===== config.mk =====
export PLATFORM = asap7
export DESIGN_NAME = display_scan_ctrl
export DESIGN_NICKNAME = d
export VERILOG_FILES = /design/src/rtl/weather_pkg.sv /design/src/rtl/bin2bcd_seq.sv /design/src/rtl/display_scan_ctrl.sv
export SDC_FILE = /design/constraint.sdc
export NUM_CORES = 1
export LEC_CHECK = 0
export BUFFER_PORTS_ARGS = -buffer_cell BUFx2_ASAP7_75t_R
export CORE_ASPECT_RATIO = 1.5
export CORE_UTILIZATION = 41
export CORNER = TC
export CTS_CLUSTER_DIAMETER = 25
export CTS_CLUSTER_SIZE = 16
export DETAILED_ROUTE_END_ITERATION = 7
export PLACE_DENSITY = 0.65
export REMOVE_ABC_BUFFERS = 1
export SKIP_CTS_REPAIR_TIMING = 1
export SYNTH_ARGS = -nofsm -noshare
export SYNTH_HDL_FRONTEND = slang
export SYNTH_SLANG_ARGS = --single-unit

===== constraint.sdc =====
# times in ps, capacitances in fF
create_clock -name clk -period 500 [get_ports clk]
set_clock_uncertainty 15 [all_clocks]
set_input_delay 50 -clock clk [delete_from_list [all_inputs] [get_ports clk]]
set_output_delay 50 -clock clk [all_outputs]
set_load 10 [all_outputs]

===== src/rtl/weather_pkg.sv =====
// Shared weather-station types: mode encoding, compass codes and 7-segment glyphs.
// Glyphs are active-high {g,f,e,d,c,b,a}; the display driver inverts them for the pads.
package weather_pkg;

  typedef enum logic [2:0] {
    ST_RAIN     = 3'd0,
    ST_WIND_SPD = 3'd1,
    ST_WIND_DIR = 3'd2,
    ST_ELAPSED  = 3'd3,
    ST_CALIB    = 3'd4
  } state_t;

  typedef enum logic [2:0] {
    DIR_N  = 3'd0,
    DIR_NE = 3'd1,
    DIR_E  = 3'd2,
    DIR_SE = 3'd3,
    DIR_S  = 3'd4,
    DIR_SW = 3'd5,
    DIR_W  = 3'd6,
    DIR_NW = 3'd7
  } compass_t;

  localparam logic [6:0] SEG_0     = 7'h3F;
  localparam logic [6:0] SEG_1     = 7'h06;
  localparam logic [6:0] SEG_2     = 7'h5B;
  localparam logic [6:0] SEG_3     = 7'h4F;
  localparam logic [6:0] SEG_4     = 7'h66;
  localparam logic [6:0] SEG_5     = 7'h6D;
  localparam logic [6:0] SEG_6     = 7'h7D;
  localparam logic [6:0] SEG_7     = 7'h07;
  localparam logic [6:0] SEG_8     = 7'h7F;
  localparam logic [6:0] SEG_9     = 7'h6F;
  localparam logic [6:0] SEG_C     = 7'h39;
  localparam logic [6:0] SEG_A     = 7'h77;
  localparam logic [6:0] SEG_L     = 7'h38;
  localparam logic [6:0] SEG_N     = 7'h37;
  localparam logic [6:0] SEG_E     = 7'h79;
  localparam logic [6:0] SEG_S     = 7'h6D;
  localparam logic [6:0] SEG_W     = 7'h3E;
  localparam logic [6:0] SEG_DASH  = 7'h40;
  localparam logic [6:0] SEG_BLANK = 7'h00;

  // BCD nibble to glyph; non-decimal codes render blank.
  function automatic logic [6:0] seg_digit(input logic [3:0] d);
    case (d)
      4'd0:    seg_digit = SEG_0;
      4'd1:    seg_digit = SEG_1;
      4'd2:    seg_digit = SEG_2;
      4'd3:    seg_digit = SEG_3;
      4'd4:    seg_digit = SEG_4;
      4'd5:    seg_digit = SEG_5;
      4'd6:    seg_digit = SEG_6;
      4'd7:    seg_digit = SEG_7;
      4'd8:    seg_digit = SEG_8;
      4'd9:    seg_digit = SEG_9;
      default: seg_digit = SEG_BLANK;
    endcase
  endfunction

endpackage


===== src/rtl/bin2bcd_seq.sv =====
// Sequential double-dabble converter: one add-3/shift step per clock, VAL_W clocks.
// Ports: start_i loads bin_i and (re)starts, abort_i drops a conversion in progress,
//        busy_o high while stepping, done_o one-clock pulse with bcd_o holding the result.
module bin2bcd_seq #(
  parameter int unsigned VAL_W = 14
) (
  input  logic             clk,
  input  logic             rst,
  input  logic             start_i,
  input  logic             abort_i,
  input  logic [VAL_W-1:0] bin_i,
  output logic             busy_o,
  output logic             done_o,
  output logic [15:0]      bcd_o
);

  localparam int unsigned CNT_W = $clog2(VAL_W + 1);

  logic [VAL_W-1:0] sh_q, sh_d;
  logic [15:0]      bcd_q, bcd_d, adj;
  logic [CNT_W-1:0] cnt_q, cnt_d;
  logic             busy_q, busy_d, done_q, done_d;

  // Next-state: start wins over abort, abort wins over stepping.
  always_comb begin
    sh_d   = sh_q;
    bcd_d  = bcd_q;
    cnt_d  = cnt_q;
    busy_d = busy_q;
    done_d = 1'b0;
    adj    = bcd_q;
    for (int i = 0; i < 4; i++) begin
      if (adj[4*i +: 4] >= 4'd5) adj[4*i +: 4] = adj[4*i +: 4] + 4'd3;
    end
    if (start_i) begin
      sh_d   = bin_i;
      bcd_d  = 16'd0;
      cnt_d  = CNT_W'(VAL_W);
      busy_d = 1'b1;
    end else if (abort_i) begin
      busy_d = 1'b0;
    end else if (busy_q) begin
      {bcd_d, sh_d} = {adj, sh_q} << 1;
      cnt_d = cnt_q - CNT_W'(1);
      if (cnt_q == CNT_W'(1)) begin
        busy_d = 1'b0;
        done_d = 1'b1;
      end
    end
  end

  always_ff @(posedge clk) begin
    if (rst) begin
      sh_q   <= '0;
      bcd_q  <= '0;
      cnt_q  <= '0;
      busy_q <= 1'b0;
      done_q <= 1'b0;
    end else begin
      sh_q   <= sh_d;
      bcd_q  <= bcd_d;
      cnt_q  <= cnt_d;
      busy_q <= busy_d;
      done_q <= done_d;
    end
  end

  assign busy_o = busy_q;
  assign done_o = done_q;
  assign bcd_o  = bcd_q;

endmodule


===== src/rtl/display_scan_ctrl.sv =====
// 4-digit multiplexed 7-segment driver for the weather station display modes.
// Ports: clk/rst (sync, active-high), tick_1kHz scan strobe, display_mode and the
//        measurement inputs in; active-low seg_n/dp_n/digit_n and busy out.
module display_scan_ctrl
  import weather_pkg::*;
#(
  parameter int unsigned VAL_W    = 14,
  parameter int unsigned MAX_DISP = 9999
) (
  input  logic             clk,
  input  logic             rst,
  input  logic             tick_1kHz,
  input  logic [2:0]       display_mode,
  input  logic [VAL_W-1:0] rain_tenths,
  input  logic [VAL_W-1:0] wind_kmh,
  input  logic [2:0]       wind_dir,
  input  logic [VAL_W-1:0] elapsed_min,
  output logic [6:0]       seg_n,
  output logic             dp_n,
  output logic [3:0]       digit_n,
  output logic             busy
);

  logic [1:0]       scan_idx_q, scan_idx_d, disp_idx_q, disp_idx_d;
  logic             live_q, live_d, blank_q, blank_d;
  logic [2:0]       mode_q, mode_d;
  logic [15:0]      bcd_q, bcd_d, conv_bcd;
  logic [6:0]       seg_q, seg_d;
  logic             dp_q, dp_d;
  logic [3:0]       digit_q, digit_d;
  logic             mode_chg, conv_go, conv_busy, conv_done;
  logic [VAL_W-1:0] raw, operand;
  logic [6:0]       glyph, let1, let0;
  logic             dp_on, nz3, nz32, nz321;
  logic [3:0]       nib;

  bin2bcd_seq #(.VAL_W(VAL_W)) u_bcd (
    .clk     (clk),
    .rst     (rst),
    .start_i (conv_go),
    .abort_i (mode_chg),
    .bin_i   (operand),
    .busy_o  (conv_busy),
    .done_o  (conv_done),
    .bcd_o   (conv_bcd)
  );

  // Start logic, scan counter and blanking. A mode change always restarts;
  // a wrap start is dropped while a conversion is still running.
  always_comb begin
    mode_chg = (display_mode != mode_q);
    conv_go  = mode_chg | (tick_1kHz & (scan_idx_q == 2'd3) & ~conv_busy);
    case (display_mode)
      ST_RAIN:     raw = rain_tenths;
      ST_WIND_SPD: raw = wind_kmh;
      ST_ELAPSED:  raw = elapsed_min;
      default:     raw = '0;
    endcase
    operand = (raw > VAL_W'(MAX_DISP)) ? VAL_W'(MAX_DISP) : raw;

    scan_idx_d = tick_1kHz ? scan_idx_q + 2'd1 : scan_idx_q;
    // The tick shows the digit the counter pointed at, so digit 0 lights first.
    disp_idx_d = tick_1kHz ? scan_idx_q : disp_idx_q;
    live_d     = live_q | tick_1kHz;
    mode_d     = conv_go ? display_mode : mode_q;
    blank_d    = blank_q;
    bcd_d      = bcd_q;
    if (mode_chg) begin
      blank_d = 1'b1;
    end else if (conv_done) begin
      blank_d = 1'b0;
      bcd_d   = conv_bcd;
    end
  end

  // Glyph mux for the digit being shown, from next-state values.
  always_comb begin
    nz3   = (bcd_d[15:12] != 4'd0);
    nz32  = nz3 | (bcd_d[11:8] != 4'd0);
    nz321 = nz32 | (bcd_d[7:4] != 4'd0);
    case (disp_idx_d)
      2'd0:    nib = bcd_d[3:0];
      2'd1:    nib = bcd_d[7:4];
      2'd2:    nib = bcd_d[11:8];
      default: nib = bcd_d[15:12];
    endcase
    case (compass_t'(wind_dir))
      DIR_N:   {let1, let0} = {SEG_BLANK, SEG_N};
      DIR_NE:  {let1, let0} = {SEG_N, SEG_E};
      DIR_E:   {let1, let0} = {SEG_BLANK, SEG_E};
      DIR_SE:  {let1, let0} = {SEG_S, SEG_E};
      DIR_S:   {let1, let0} = {SEG_BLANK, SEG_S};
      DIR_SW:  {let1, let0} = {SEG_S, SEG_W};
      DIR_W:   {let1, let0} = {SEG_BLANK, SEG_W};
      default: {let1, let0} = {SEG_N, SEG_W};
    endcase
    glyph = SEG_BLANK;
    dp_on = 1'b0;
    case (mode_d)
      ST_RAIN: begin
        dp_on = (disp_idx_d == 2'd1);
        case (disp_idx_d)
          2'd3:    glyph = nz3  ? seg_digit(nib) : SEG_BLANK;
          2'd2:    glyph = nz32 ? seg_digit(nib) : SEG_BLANK;
          default: glyph = seg_digit(nib);
        endcase
      end
      ST_WIND_SPD, ST_ELAPSED: begin
        case (disp_idx_d)
          2'd3:    glyph = nz3   ? seg_digit(nib) : SEG_BLANK;
          2'd2:    glyph = nz32  ? seg_digit(nib) : SEG_BLANK;
          2'd1:    glyph = nz321 ? seg_digit(nib) : SEG_BLANK;
          default: glyph = seg_digit(nib);
        endcase
      end
      ST_WIND_DIR: begin
        case (disp_idx_d)
          2'd1:    glyph = let1;
          2'd0:    glyph = let0;
          default: glyph = SEG_BLANK;
        endcase
      end
      ST_CALIB: begin
        case (disp_idx_d)
          2'd3:    glyph = SEG_C;
          2'd2:    glyph = SEG_A;
          2'd1:    glyph = SEG_L;
          default: glyph = SEG_BLANK;
        endcase
      end
      default: glyph = SEG_DASH;
    endcase
    seg_d   = blank_d ? 7'h7F : ~glyph;
    dp_d    = ~(dp_on & ~blank_d);
    digit_d = live_d ? ~(4'b0001 << disp_idx_d) : 4'hF;
  end

  always_ff @(posedge clk) begin
    if (rst) begin
      scan_idx_q <= 2'd0;
      disp_idx_q <= 2'd0;
      live_q     <= 1'b0;
      blank_q    <= 1'b1;
      mode_q     <= 3'd0;
      bcd_q      <= 16'd0;
      seg_q      <= 7'h7F;
      dp_q       <= 1'b1;
      digit_q    <= 4'hF;
    end else begin
      scan_idx_q <= scan_idx_d;
      disp_idx_q <= disp_idx_d;
      live_q     <= live_d;
      blank_q    <= blank_d;
      mode_q     <= mode_d;
      bcd_q      <= bcd_d;
      seg_q      <= seg_d;
      dp_q       <= dp_d;
      digit_q    <= digit_d;
    end
  end

  assign seg_n   = seg_q;
  assign dp_n    = dp_q;
  assign digit_n = digit_q;
  assign busy    = conv_busy;

endmodule

# Word level (Yosys, flattened, before mapping)
# Memory sizes are Yosys's and may differ from the RTL's.
# Cells that the tools add are included.
[word_totals]
out_inout_bits = 13
wordCells = 122
ff_bits = 73
inputBits = 51
rom_bits = 784
mem_count = 7
[mem_list]
columns = ["memory", "words", "word_bits", "rd", "rd_clocked_by_memory_dff", "wr", "line", "rtl"]
rows = [
  ["(no name shown)", 16, 7, 1, 0, 0, "weather_pkg.sv:46", "case (d)"],
  ["(no name shown)", 16, 7, 1, 0, 0, "weather_pkg.sv:46", ""],
  ["(no name shown)", 16, 7, 1, 0, 0, "weather_pkg.sv:46", ""],
  ["(no name shown)", 16, 7, 1, 0, 0, "weather_pkg.sv:46", ""],
  ["(no name shown)", 16, 7, 1, 0, 0, "weather_pkg.sv:46", ""],
  ["(no name shown)", 16, 7, 1, 0, 0, "weather_pkg.sv:46", ""],
  ["1 more memories", "-", "-", "-", "-", "-", "-", ""],
]
[op_classes]
order_cmp = 5
n_bitwise = 14
n_eq_ne = 19
reduce_logical = 18
mux = 37
add_sub_neg = 6
n_shift = 1
[ops]
columns = ["cell", "n"]
rows = [
  ["$pmux 7 s3", 3],
  ["$mux 14", 4],
  ["$pmux 14 s3", 1],
  ["$pmux 7 s2", 3],
  ["$mux 7", 5],
  ["$mux 16", 2],
  ["$pmux 7 s4", 1],
  ["$mux 4", 6],
  ["$ge 4x3->1 const B", 4],
  ["$eq 3x2->1 const B", 5],
  ["$gt 14x14->1 const B", 1],
  ["$add 4x2->4 const B", 3],
  ["$eq 3x3->1 const B", 4],
  ["$pmux 4 s3", 1],
  ["$reduce_bool 4->1", 3],
  ["$reduce_or 2->1", 5],
  ["$eq 3x1->1 const B", 3],
  ["$logic_not 3->1", 3],
  ["$mux 1", 8],
  ["$reduce_or 4->1", 2],
  ["$not 7->7", 1],
  ["$eq 2x2->1 const B", 3],
  ["$mux 3", 2],
  ["$not 1->1", 5],
  ["16 further kinds", 22],
]

# Depth between registers and ports, before layout
# Gate-level depths: netlist of run 1.
[depth]
depth_word = 9
depth_mapped = 12
depth_no_buf = 8

# By module
# From an unflattened synthesis of run 1, not the netlist that was laid out.
[hier_totals]
hier_cells = 570
area_unflattened_um2 = 68.220
[by_module_without_submodules]
columns = ["mod", "cells_each", "instances", "seq_area_each_um2", "area_each_um2"]
rows = [
  ["display_scan_ctrl", 338, 1, 10.789, 39.687],
  ["bin2bcd_seq", 232, 1, 10.498, 28.533],
]

# Worst setup path after synthesis of run 1
# OpenSTA, ideal clock, no wires.
[synth_path]
path_kind = "register -> register"
startpoint = "register mode_q[0]"
endpoint = "register seg_q[3] (netlist: seg_n[3])"
path_slack_ps = 117.7
path_buffers = 2
t_required_ps = 464.7
arrival_time_ps = 347.1
stages_incl_launch_ff = 11
setup_time_ps = 20.3
synth_period_minus_slack_ps = 382.3
cell_sequence = "DFFHQNx1 -> XNOR2x2 -> OR4x1 -> BUFx6f -> BUFx4f -> AO21x1 -> OAI22x1 -> AOI221x1 -> AOI21x1 -> OR2x2 -> AO221x2"
[synth_between]
elab_chain_cells = 9
elab_cells_between_ends = 34
cone_classes = "eq/ne: 5; mux: 12; bitwise: 4; reduce/logical: 6; memory: 7"
[synth_lines]
columns = ["item", "line", "rtl"]
rows = [
  ["start: declaration", "display_scan_ctrl.sv:26", "logic [2:0] mode_q, mode_d;"],
  ["start signal: assignment", "display_scan_ctrl.sv:154", "mode_q <= mode_d;"],
  ["branches (longest 9 deep; another with $mem_v2 16x7)", "-", ""],
  ["end signal: assignment", "display_scan_ctrl.sv:156", "seg_q <= seg_d;"],
  ["end: declaration", "display_scan_ctrl.sv:28", "logic [6:0] seg_q, seg_d;"],
]
# Parallel ways; which one is timed is not known.
# A chain may end at the register's enable or synchronous reset.

# Worst setup path in the final report of run 1
# Ends and elaborated chain as after synthesis.

==> out/metrics.csv, run 1 <==
metric,value,unit
Avg WL per Cell,1.968,um
Routed Antenna Nets,0,
critical path type,register to register,
initial core utilization,41.89,%
Mapped Cells,536,
Synth Warn #,1,
Nets,624,
1st-iter DRT viols,173,
Worst Hold Class,input pin to register,
outcome,"complete, no violations",
fmax,2397,MHz
placed inst area,71.78,um^2
Critical Path RT,545,ps
Worst Setup End Kind,register,
routed vias,4812,
Buf/Inv on CP,1,
Yosys cell types,37,
Layout area overhead,9.902,%
GRT Overall Usage,7.688,%
Die Area,219.2,um^2
"Critical Path, Cell by Cell",XNOR2x2 > OR4x1 > BUFx3 > AND5x1 > OR3x1 > OA211x2 > AO221x1 > OR2x2 > AO221x2,
wire length on M2,476,um
CP max stage cell,DFFHQNx1,
HPWL after detailed placement,1.037,mm
first-pass GRT wire length,2.149,mm
total CTS buffers,9,
sequential area share after synthesis,31.84,%
Max-Cap Viols,0,
Final TNS setup,0,ps
worst skew pair latency,65,ps
port buffer count,63,
CTS tree,done,
Final min period,417.1,ps
M3 routed WL,757,um
final setup vio count,0,
Leak Pwr,63.46,nW
VDD IR max,2.315,mV
"area leader, netlist",DFFHQNx1,
Synth Cell Area,66.85,um^2
Total Wirelength,1.362,mm
drt drc,0,
"Reg clk slew, reported paths",24,ps
I/O Pins,64,
Worst slew margin,49.90,%
largest net degree at the start of global routing,32,
num rows,57,
vias per inst,6.954,
Final Hold Fails,0,
die height,17.64,um
core area,159.6,um^2
Max Slew Vio Count,0,
CP max stage delay,61,ps
WP data arrival,462,ps
Post-Syn Area per Cell,0.1247,um^2
Seq cells post-synth,73,
post-synth top area share,31.84,%
H-tree levels,3,
share of post-route cells with drive strength above 1,37.72,%
Final Wtd Congestion,0.5840,
"CP delay by family, top",simple AND/OR/NAND/NOR gates,
RSZ-0062 raised after global routing,no,
crit-path max FO,26,
DRT Pass-1 Iters,4,
final instance area,73.47,um^2
number of buffers on the longest clock path,2,
leading post-synthesis cells by cell area,"DFFHQNx1 32%, AO21x1 6.9%, AND2x2 6.0%",
M4 WL,86,um
Worst-Margin Slew,160.3,ps
Num Clock Sinks,73,
Root Buffer,BUFx4,
pwr dens,5169,nW/um^2
Antenna Cells,0,
die width,12.43,um
GR Overflow Total,0,
Worst setup SP type,register,
vias in the first global route,4633,
final critical-path share of the clock period,83.42,%
==> power breakdown <==
part	total [W]	internal, W	switching, W
logic	0.0000776	0.0000378	0.0000397
registers	0.000185	0.000179	0.00000519
clock network	0.000118	0.0000529	0.0000647
==> cell type report <==
cell class                      instances  area (um^2)
Fill cell                             843        86.09
Clock buffer                           13        1.429
Sequential cell                        73        21.29
Timing Repair Buffer                   70        5.205
Tap cell                              114        3.324
Inverter                               40        1.750
Multi-Input combinational cell        379        40.21
Clock inverter                          3       0.2624
==> stage by stage <==
step | std cells | util (%) | setup slack [ps] | hold WS (ps) | power, W
after floorplan | 492 | - | 61.08 | 30.69 | 0.0002505
final | 692 | 46.04 | 82.88 | 9.524 | 0.0003798
after detailed placement | 676 | 44.98 | 72.72 | 52.14 | 0.0002691
after CTS | 692 | 46.04 | 87.54 | 8.424 | 0.0003803
after global placement | 676 | 44.98 | 75.28 | 52.58 | 0.0002684
after global routing | 692 | 46.04 | 75.33 | 5.679 | 0.0003899
==> synth_stat cells, drive strengths merged <==
cell type	instances
OA33	1
AND2	46
AO32	1
XNOR2	9
BUF	44
XOR2	5
NAND2	42
AO21	53
AOI211	11
OA222	1
NOR3	2
OR2	8
AO221	15
INV	40
OAI22	5
OR5	1
AO22	14
DFFHQN	73
OAI21	7
AND5	10
AO211	1
AOI22	1
NOR2	31
OA22	6
OA211	23
AND3	10
OR4	4
OR3	15
OA21	35
AOI21	11
AOI221	1
AND4	10
==> flip-flops by register name (all words and copies together) (netlist names) <==
signal / flops
bcd_q: 16
blank_q: 1
digit_n: 4
disp_idx_q: 2
dp_n: 1
live_q: 1
mode_q: 3
scan_idx_q: 2
seg_n: 7
u_bcd.bcd_o: 16
u_bcd.busy_o: 1
u_bcd.cnt_q: 4
u_bcd.done_o: 1
u_bcd.sh_q: 14
==> routing by layer <==
layer	part of all wire, %	track usage (%)	up-vias
M7	0	0	-
M6	0	0	0
M5	3.0	2.556	0
M4	6.3	2.170	30
M3	56	17.75	212
M2	35	14.49	2602
M1	-	-	1968
==> placed cells by master, fill, tap and decap left out, types with 7 or more instances in the layout <==
master,netlist,final
AND2x2,46,46
AND3x1,10,10
AND4x1,10,10
AND5x1,10,10
AO21x1,53,53
AO221x1,14,14
AO22x1,14,14
AOI211x1,11,11
AOI21x1,11,11
BUFx2,35,64
BUFx3,4,7
BUFx4,0,9
DFFHQNx1,73,73
INVx1,40,40
NAND2x1,42,42
NOR2x1,31,31
OA211x2,23,23
OA21x2,35,35
OAI21x1,7,7
OR2x2,8,8
OR3x1,15,15
==> worst paths after layout <==
| kind | depth (start not counted) | startpoint | end | slack [ps] |
|---|---|---|---|---|
| max | 9 | mode_q[0]$_SDFF_PP0_ | seg_n[3]$_SDFF_PP1_ | 83 |
| min | 2 | display_mode[2] | mode_q[2]$_SDFF_PP0_ | 10 |
| max reg2reg | 9 | mode_q[0]$_SDFF_PP0_ | seg_n[3]$_SDFF_PP1_ | 83 |
| min reg2reg | 2 | bcd_q[1]$_SDFF_PP0_ | bcd_q[1]$_SDFF_PP0_ | 52 |
==> cells by family after synthesis <==
group / share of synthesized area (%)
AO/OA/AOI/OAI: 32.28
AND/OR/NAND/NOR: 24.43
buffers and inverters: 8.004
flip-flops: 31.84
XOR/XNOR: 3.446
Note: power is estimated with default switching activity, not from simulation.
==> run 2, diff against run 1 <==
- PLACE_DENSITY: 0.65 -> 0.68
- clock period: 500 -> 362 ps (I/O delays scaled with it)
==> run 2 against run 1 <==
Compared with the run above:
- the flow now finishes with violations (negative setup slack)
- clock-buffer cell count stayed put
- maximum frequency is 12% higher
- design area is 9.7% higher
- worst hold slack worse by 2.7 ps
- sequential power is 37% higher
- core utilization is 4.5 points higher
- sequential share of layout area is 2.6 points lower
- register-to-register slack worse by 95 ps
- setup slack worse by 95 ps
- final cell count is 11% higher
- critical path type unchanged
- critical endpoint is now seg_n[4]$_SDFF_PP1_
- largest power group unchanged
- highest routed layer unchanged
==> out/metrics.csv, run 2 (same netlist as run 1, synthesis figures left out) <==
metric,value,unit
first-pass GRT wire length,2.299,mm
Worst Setup End Kind,register,
I/O Pins,64,
DRT Pass-1 Iters,4,
slack of the critical path,-11.69,ps
Num Clock Sinks,73,
utilization after layout,50.50,%
Final min period,373.7,ps
WP data arrival,418,ps
sw frac,28.13,%
failing checks,negative setup slack,
num rows,57,
Total Wirelength,1.416,mm
die height,17.64,um
sequential share of power,46.4,%
Final Hold Fails,0,
port buffer count,63,
Worst-Margin Slew,79.18,ps
RSZ-0062 raised after global routing,yes,
total CTS buffers,9,
NetSw,0.0001535,W
fmax,2676,MHz
Nets,698,
Comb power frac,22.9,%
Leak Pwr,76.89,nW
vias per inst,6.700,
routed vias,5132,
final setup vio count,7,
Clock Power Share,30.7,%
drt drc,0,
Max Slew Vio Count,0,
Critical Path RT,406,ps
Worst Hold Class,input pin to register,
Final TNS setup,-61.13,ps
largest net degree at the start of global routing,32,
final critical-path share of the clock period,103.2,%
most frequent cells in the layout,"73 x DFFHQNx1, 73 x BUFx3, 64 x BUFx2",
worst skew pair latency,64,ps
Antenna Cells,0,
outcome,"finished, violations left",
GR Overflow Total,0,
Die Area,219.2,um^2
"Reg clk slew, reported paths",24,ps
Final Power,0.0005457,W
final instance area,80.58,um^2
Layout area overhead,20.55,%
1st-iter DRT viols,138,
share of post-route cells with drive strength above 1,45.40,%
number of buffers on the longest clock path,2,
pwr dens,6771,nW/um^2
crit-path max FO,10,
HPWL after detailed placement,1.143,mm
Root Buffer,BUFx4,
Final Wtd Congestion,0.5973,
H-tree levels,3,
core area,159.6,um^2
GRT Overall Usage,8.148,%
CTS tree,done,
Max-Cap Viols,0,
Avg WL per Cell,1.849,um
Worst setup SP type,register,
Routed Antenna Nets,0,
placed inst area,78.05,um^2
critical path type,register to register,
dpl ws,-20.67,ps
Pint,0.0003921,W
VDD IR max,3.152,mV
initial core utilization,41.89,%
vias in the first global route,4987,
die width,12.43,um
Worst slew margin,75.25,%
## run 2: worst max-delay path, stage by stage (launching register included)
cell and delay (ps):
DFFHQNx1 59, BUFx3 24, XOR2x2 34, BUFx6f 20
AND5x1 46, AOI21x1 14, AO22x1 34, OR3x1 43
AO21x1 27, OR3x1 30, AO21x1 22
## run 2: metal layers
layer	track usage [%]	wire, um	up-vias
M2	14.63	457	2773
M5	3.270	64	0
M7	0	0	-
M1	-	-	2118
M6	0	0	0
M3	19.25	811	195
M4	1.948	82	46
## run 2: final timing paths
kind | startpoint | endpoint | slack (ps) | depth (start not counted)
min reg2reg | bcd_q[1]$_SDFF_PP0_ | bcd_q[1]$_SDFF_PP0_ | 52 | 2
min | tick_1kHz | scan_idx_q[0]$_SDFFE_PP0P_ | 7 | 3
max reg2reg | mode_q[0]$_SDFF_PP0_ | seg_n[4]$_SDFF_PP1_ | -12 | 10
max | mode_q[0]$_SDFF_PP0_ | seg_n[4]$_SDFF_PP1_ | -12 | 10
## run 2: cell type report
class                      instances  area, um^2
fill                             839       78.98
multi-input combinational        379       40.31
sequential                        73       21.29
timing repair buffer             144       12.15
tap                              114       3.324
inverter                          40       1.750
clock buffer                      13       1.516
clock inverter                     3      0.2479
## run 2: metrics by stage
stage	hold slack (ps)	std cells
5_1_grt	4.213	766
2_1_floorplan	16.89	492
4_1_cts	5.722	759
6_report	6.850	766
3_3_place_gp	52.40	743
3_5_place_dp	53.01	743
## run 2: power groups by stage
stage                     Clock [W]  Sequential (W)  Combinational [W]
after floorplan                   0        0.000264          0.0000822
after global placement            0        0.000263           0.000122
after detailed placement          0        0.000263           0.000124
after CTS                  0.000168        0.000253           0.000124
after global routing       0.000175        0.000254           0.000131
final                      0.000167        0.000253           0.000125
==> run 3, diff against run 2 <==
- SYNTH_HIERARCHICAL: default -> 1
- SYNTH_MINIMUM_KEEP_SIZE: default -> 0
==> run 3 against run 2 <==
Compared with the run above:
- the flow still finishes with violations (negative setup slack)
- synthesized area up 2.1%
- power up 8.5%
- synthesized cell count up 6.3%
- routed wire length up 4.9%
- register-to-register slack worse by 12 ps
- first-iteration DRC count up 9.4%
- largest cell class unchanged
==> out/metrics.csv, run 3 <==
metric,value,unit
"Critical Path, Cell by Cell",XNOR2x2 > OR4x2 > BUFx6f > AO21x1 > OA22x2 > OAI22x1 > AOI21x1 > BUFx6f > AO211x2 > AO21x1,
Layout area overhead,19.83,%
number of buffers on the longest clock path,2,
Nets,720,
crit-path max FO,8,
leading post-synthesis cells by cell area,"DFFHQNx1 31%, AND2x2 7.8%, AO21x1 7.2%",
Synth Warn #,33,
final setup vio count,7,
GR Overflow Total,0,
top_reg_cell synth,DFFHQNx1,
critical path type,register to register,
Total Wirelength,1.486,mm
CP max stage delay,63,ps
core area,164.1,um^2
Num Clock Sinks,73,
M4 WL,74,um
Routed Antenna Nets,0,
Register Area,21.29,um^2
Worst slew margin,55.92,%
Max-Cap Viols,0,
wire length on M2,514,um
Crit path depth,10,
hold-critical path endpoint,u_bcd/sh_q[0]$_SDFFE_PP0P_,
failing checks,negative setup slack,
I/O Pins,64,
Worst setup SP type,register,
total CTS buffers,9,
Critical Path RT,407,ps
1st-iter DRT viols,151,
Reg2Reg Capture Point,seg_n[5]$_SDFF_PP1_,
placed inst area,78.47,um^2
Final TNS setup,-118.8,ps
RSZ-0062 raised after global routing,yes,
routed vias,5399,
Post-Syn Area per Cell,0.1197,um^2
H-tree levels,3,
vias in the first global route,5152,
CP max stage cell,DFFHQNx1,
"Reg clk slew, reported paths",23,ps
Seq cells post-synth,73,
initial core utilization,41.58,%
Worst-Margin Slew,141.1,ps
Leak Pwr,78.81,nW
Die Area,223.0,um^2
share of post-route cells with drive strength above 1,41.25,%
vias per inst,6.834,
Yosys cell types,39,
most numerous cell in the Yosys netlist,DFFHQNx1,
M3 routed WL,823,um
final critical-path share of the clock period,106.5,%
num rows,58,
fill cell count,867,
fmax,2594,MHz
Buf/Inv on CP,2,
min-delay src,rst,
final instance area,81.75,um^2
most frequent cells in the layout,"73 x DFFHQNx1, 72 x INVx1, 65 x BUFx2",
worst reg2reg path depth,10,
Mapped Cells,570,
CTS tree,done,
VDD IR max,4.480,mV
Antenna Cells,0,
die height,17.80,um
drt drc,0,
slack of the critical path,-23.51,ps
r2r setup slk,-24,ps
DRT Pass-1 Iters,3,
HPWL after detailed placement,1.176,mm
largest net degree at the start of global routing,38,
Worst Hold Class,input pin to register,
"most common cell after layout, fill and taps aside",DFFHQNx1,
Final Hold Fails,0,
"FFs w/ async S/R, synth",0,%
pwr dens,7240,nW/um^2
outcome,"finished, violations left",
GRT Overall Usage,8.162,%
Avg WL per Cell,1.881,um
Final Wtd Congestion,0.5711,
first-pass GRT wire length,2.380,mm
Max Slew Vio Count,0,
FF-to-FF Start,mode_q[1]$_SDFF_PP0_,
WP data arrival,431,ps
Root Buffer,BUFx4,
synth cell count leaders,"73 x DFFHQNx1, 72 x INVx1, 61 x AND2x2",
die width,12.53,um
Final min period,385.5,ps
Worst Setup End Kind,register,
post-synth top area share,31.20,%
multi-input logic area,40.82,um^2
"CP delay by family, top",compound AO/OA/AOI/OAI gates,
port buffer count,63,
hold-critical path depth,3,
"area leader, netlist",DFFHQNx1,
Synth Cell Area,68.22,um^2
worst skew pair latency,65,ps
sequential area share after synthesis,31.20,%
run 3: changes by cell type after synthesis, moves of 10 or more:
cell and change:
OA21x2 -17, NAND2x1 -16, NOR2x1 -18, OR2x2 +11
OR3x1 +26, AND2x2 +15, AO221x1 -10, OA211x2 -12
INVx1 +32
run 3: per-stage QoR:
step                setup WS, ps  total power, W  hold WS, ps  instances  utilization (%)
global placement          -32.21       0.0003714        43.63        770            47.83
detailed placement        -40.48       0.0003724        43.66        770            47.83
global route              -26.90       0.0006064     0.006023        790            49.83
floorplan                 -93.31       0.0003366        15.91        534                -
CTS                       -30.24       0.0005929       -15.90        786            49.41
finish                    -23.51       0.0005918       0.5369        790            49.83
run 3: worst reg2reg max path, stage delays in order (launching register included):
cell	delay [ps]
DFFHQNx1	63
XNOR2x2	45
OR4x2	57
BUFx6f	32
AO21x1	25
OA22x2	28
OAI22x1	25
AOI21x1	26
BUFx6f	26
AO211x2	22
AO21x1	20
run 3: worst max path at each step:
stage	from	endpoint	slack, ps
final	mode_q[1]$_SDFF_PP0_	seg_n[5]$_SDFF_PP1_	-24
after global routing	mode_q[1]$_SDFF_PP0_	seg_n[0]$_SDFF_PP1_	-27
after CTS	mode_q[1]$_SDFF_PP0_	seg_n[4]$_SDFF_PP1_	-30
after detailed placement	display_mode[1]	u_bcd/sh_q[7]$_SDFFE_PP0P_	-40
after global placement	display_mode[1]	u_bcd/sh_q[5]$_SDFFE_PP0P_	-32
after floorplan	u_bcd/done_o$_SDFF_PP0_	seg_n[3]$_SDFF_PP1_	-93
run 3: area by class of cell:
class,instances,area share [%]
inverter,73,3.924
multi-input combinational,388,49.94
sequential,73,26.04
timing repair buffer,124,12.79
clock buffer,13,2.871
clock inverter,3,0.3032
tap,116,4.138
run 3: power by group:
group | internal, W | total [W] | switching, W
combinational | 0.0000574 | 0.000114 | 0.0000570
clock | 0.000136 | 0.000228 | 0.0000918
sequential | 0.000246 | 0.000250 | 0.00000416
total | 0.000439 | 0.000592 | 0.000153
run 3: cell families (layout without fill, tap and decap cells):
logic type,count (synthesis),in the layout,synth area share (%)
buffers and inverters,109,213,9.190
AO/OA/AOI/OAI,153,153,26.59
AND/OR/NAND/NOR,225,225,30.63
flip-flops,73,73,31.20
XOR/XNOR,10,10,2.394
run 3: metal layers:
| layer | track usage (%) | share of wire [%] |
|---|---|---|
| M7 | 0 | 0 |
| M6 | 0 | 0 |
| M5 | 3.394 | 4.9 |
| M4 | 1.487 | 5.0 |
| M3 | 18.34 | 55 |
| M2 | 16.08 | 35 |
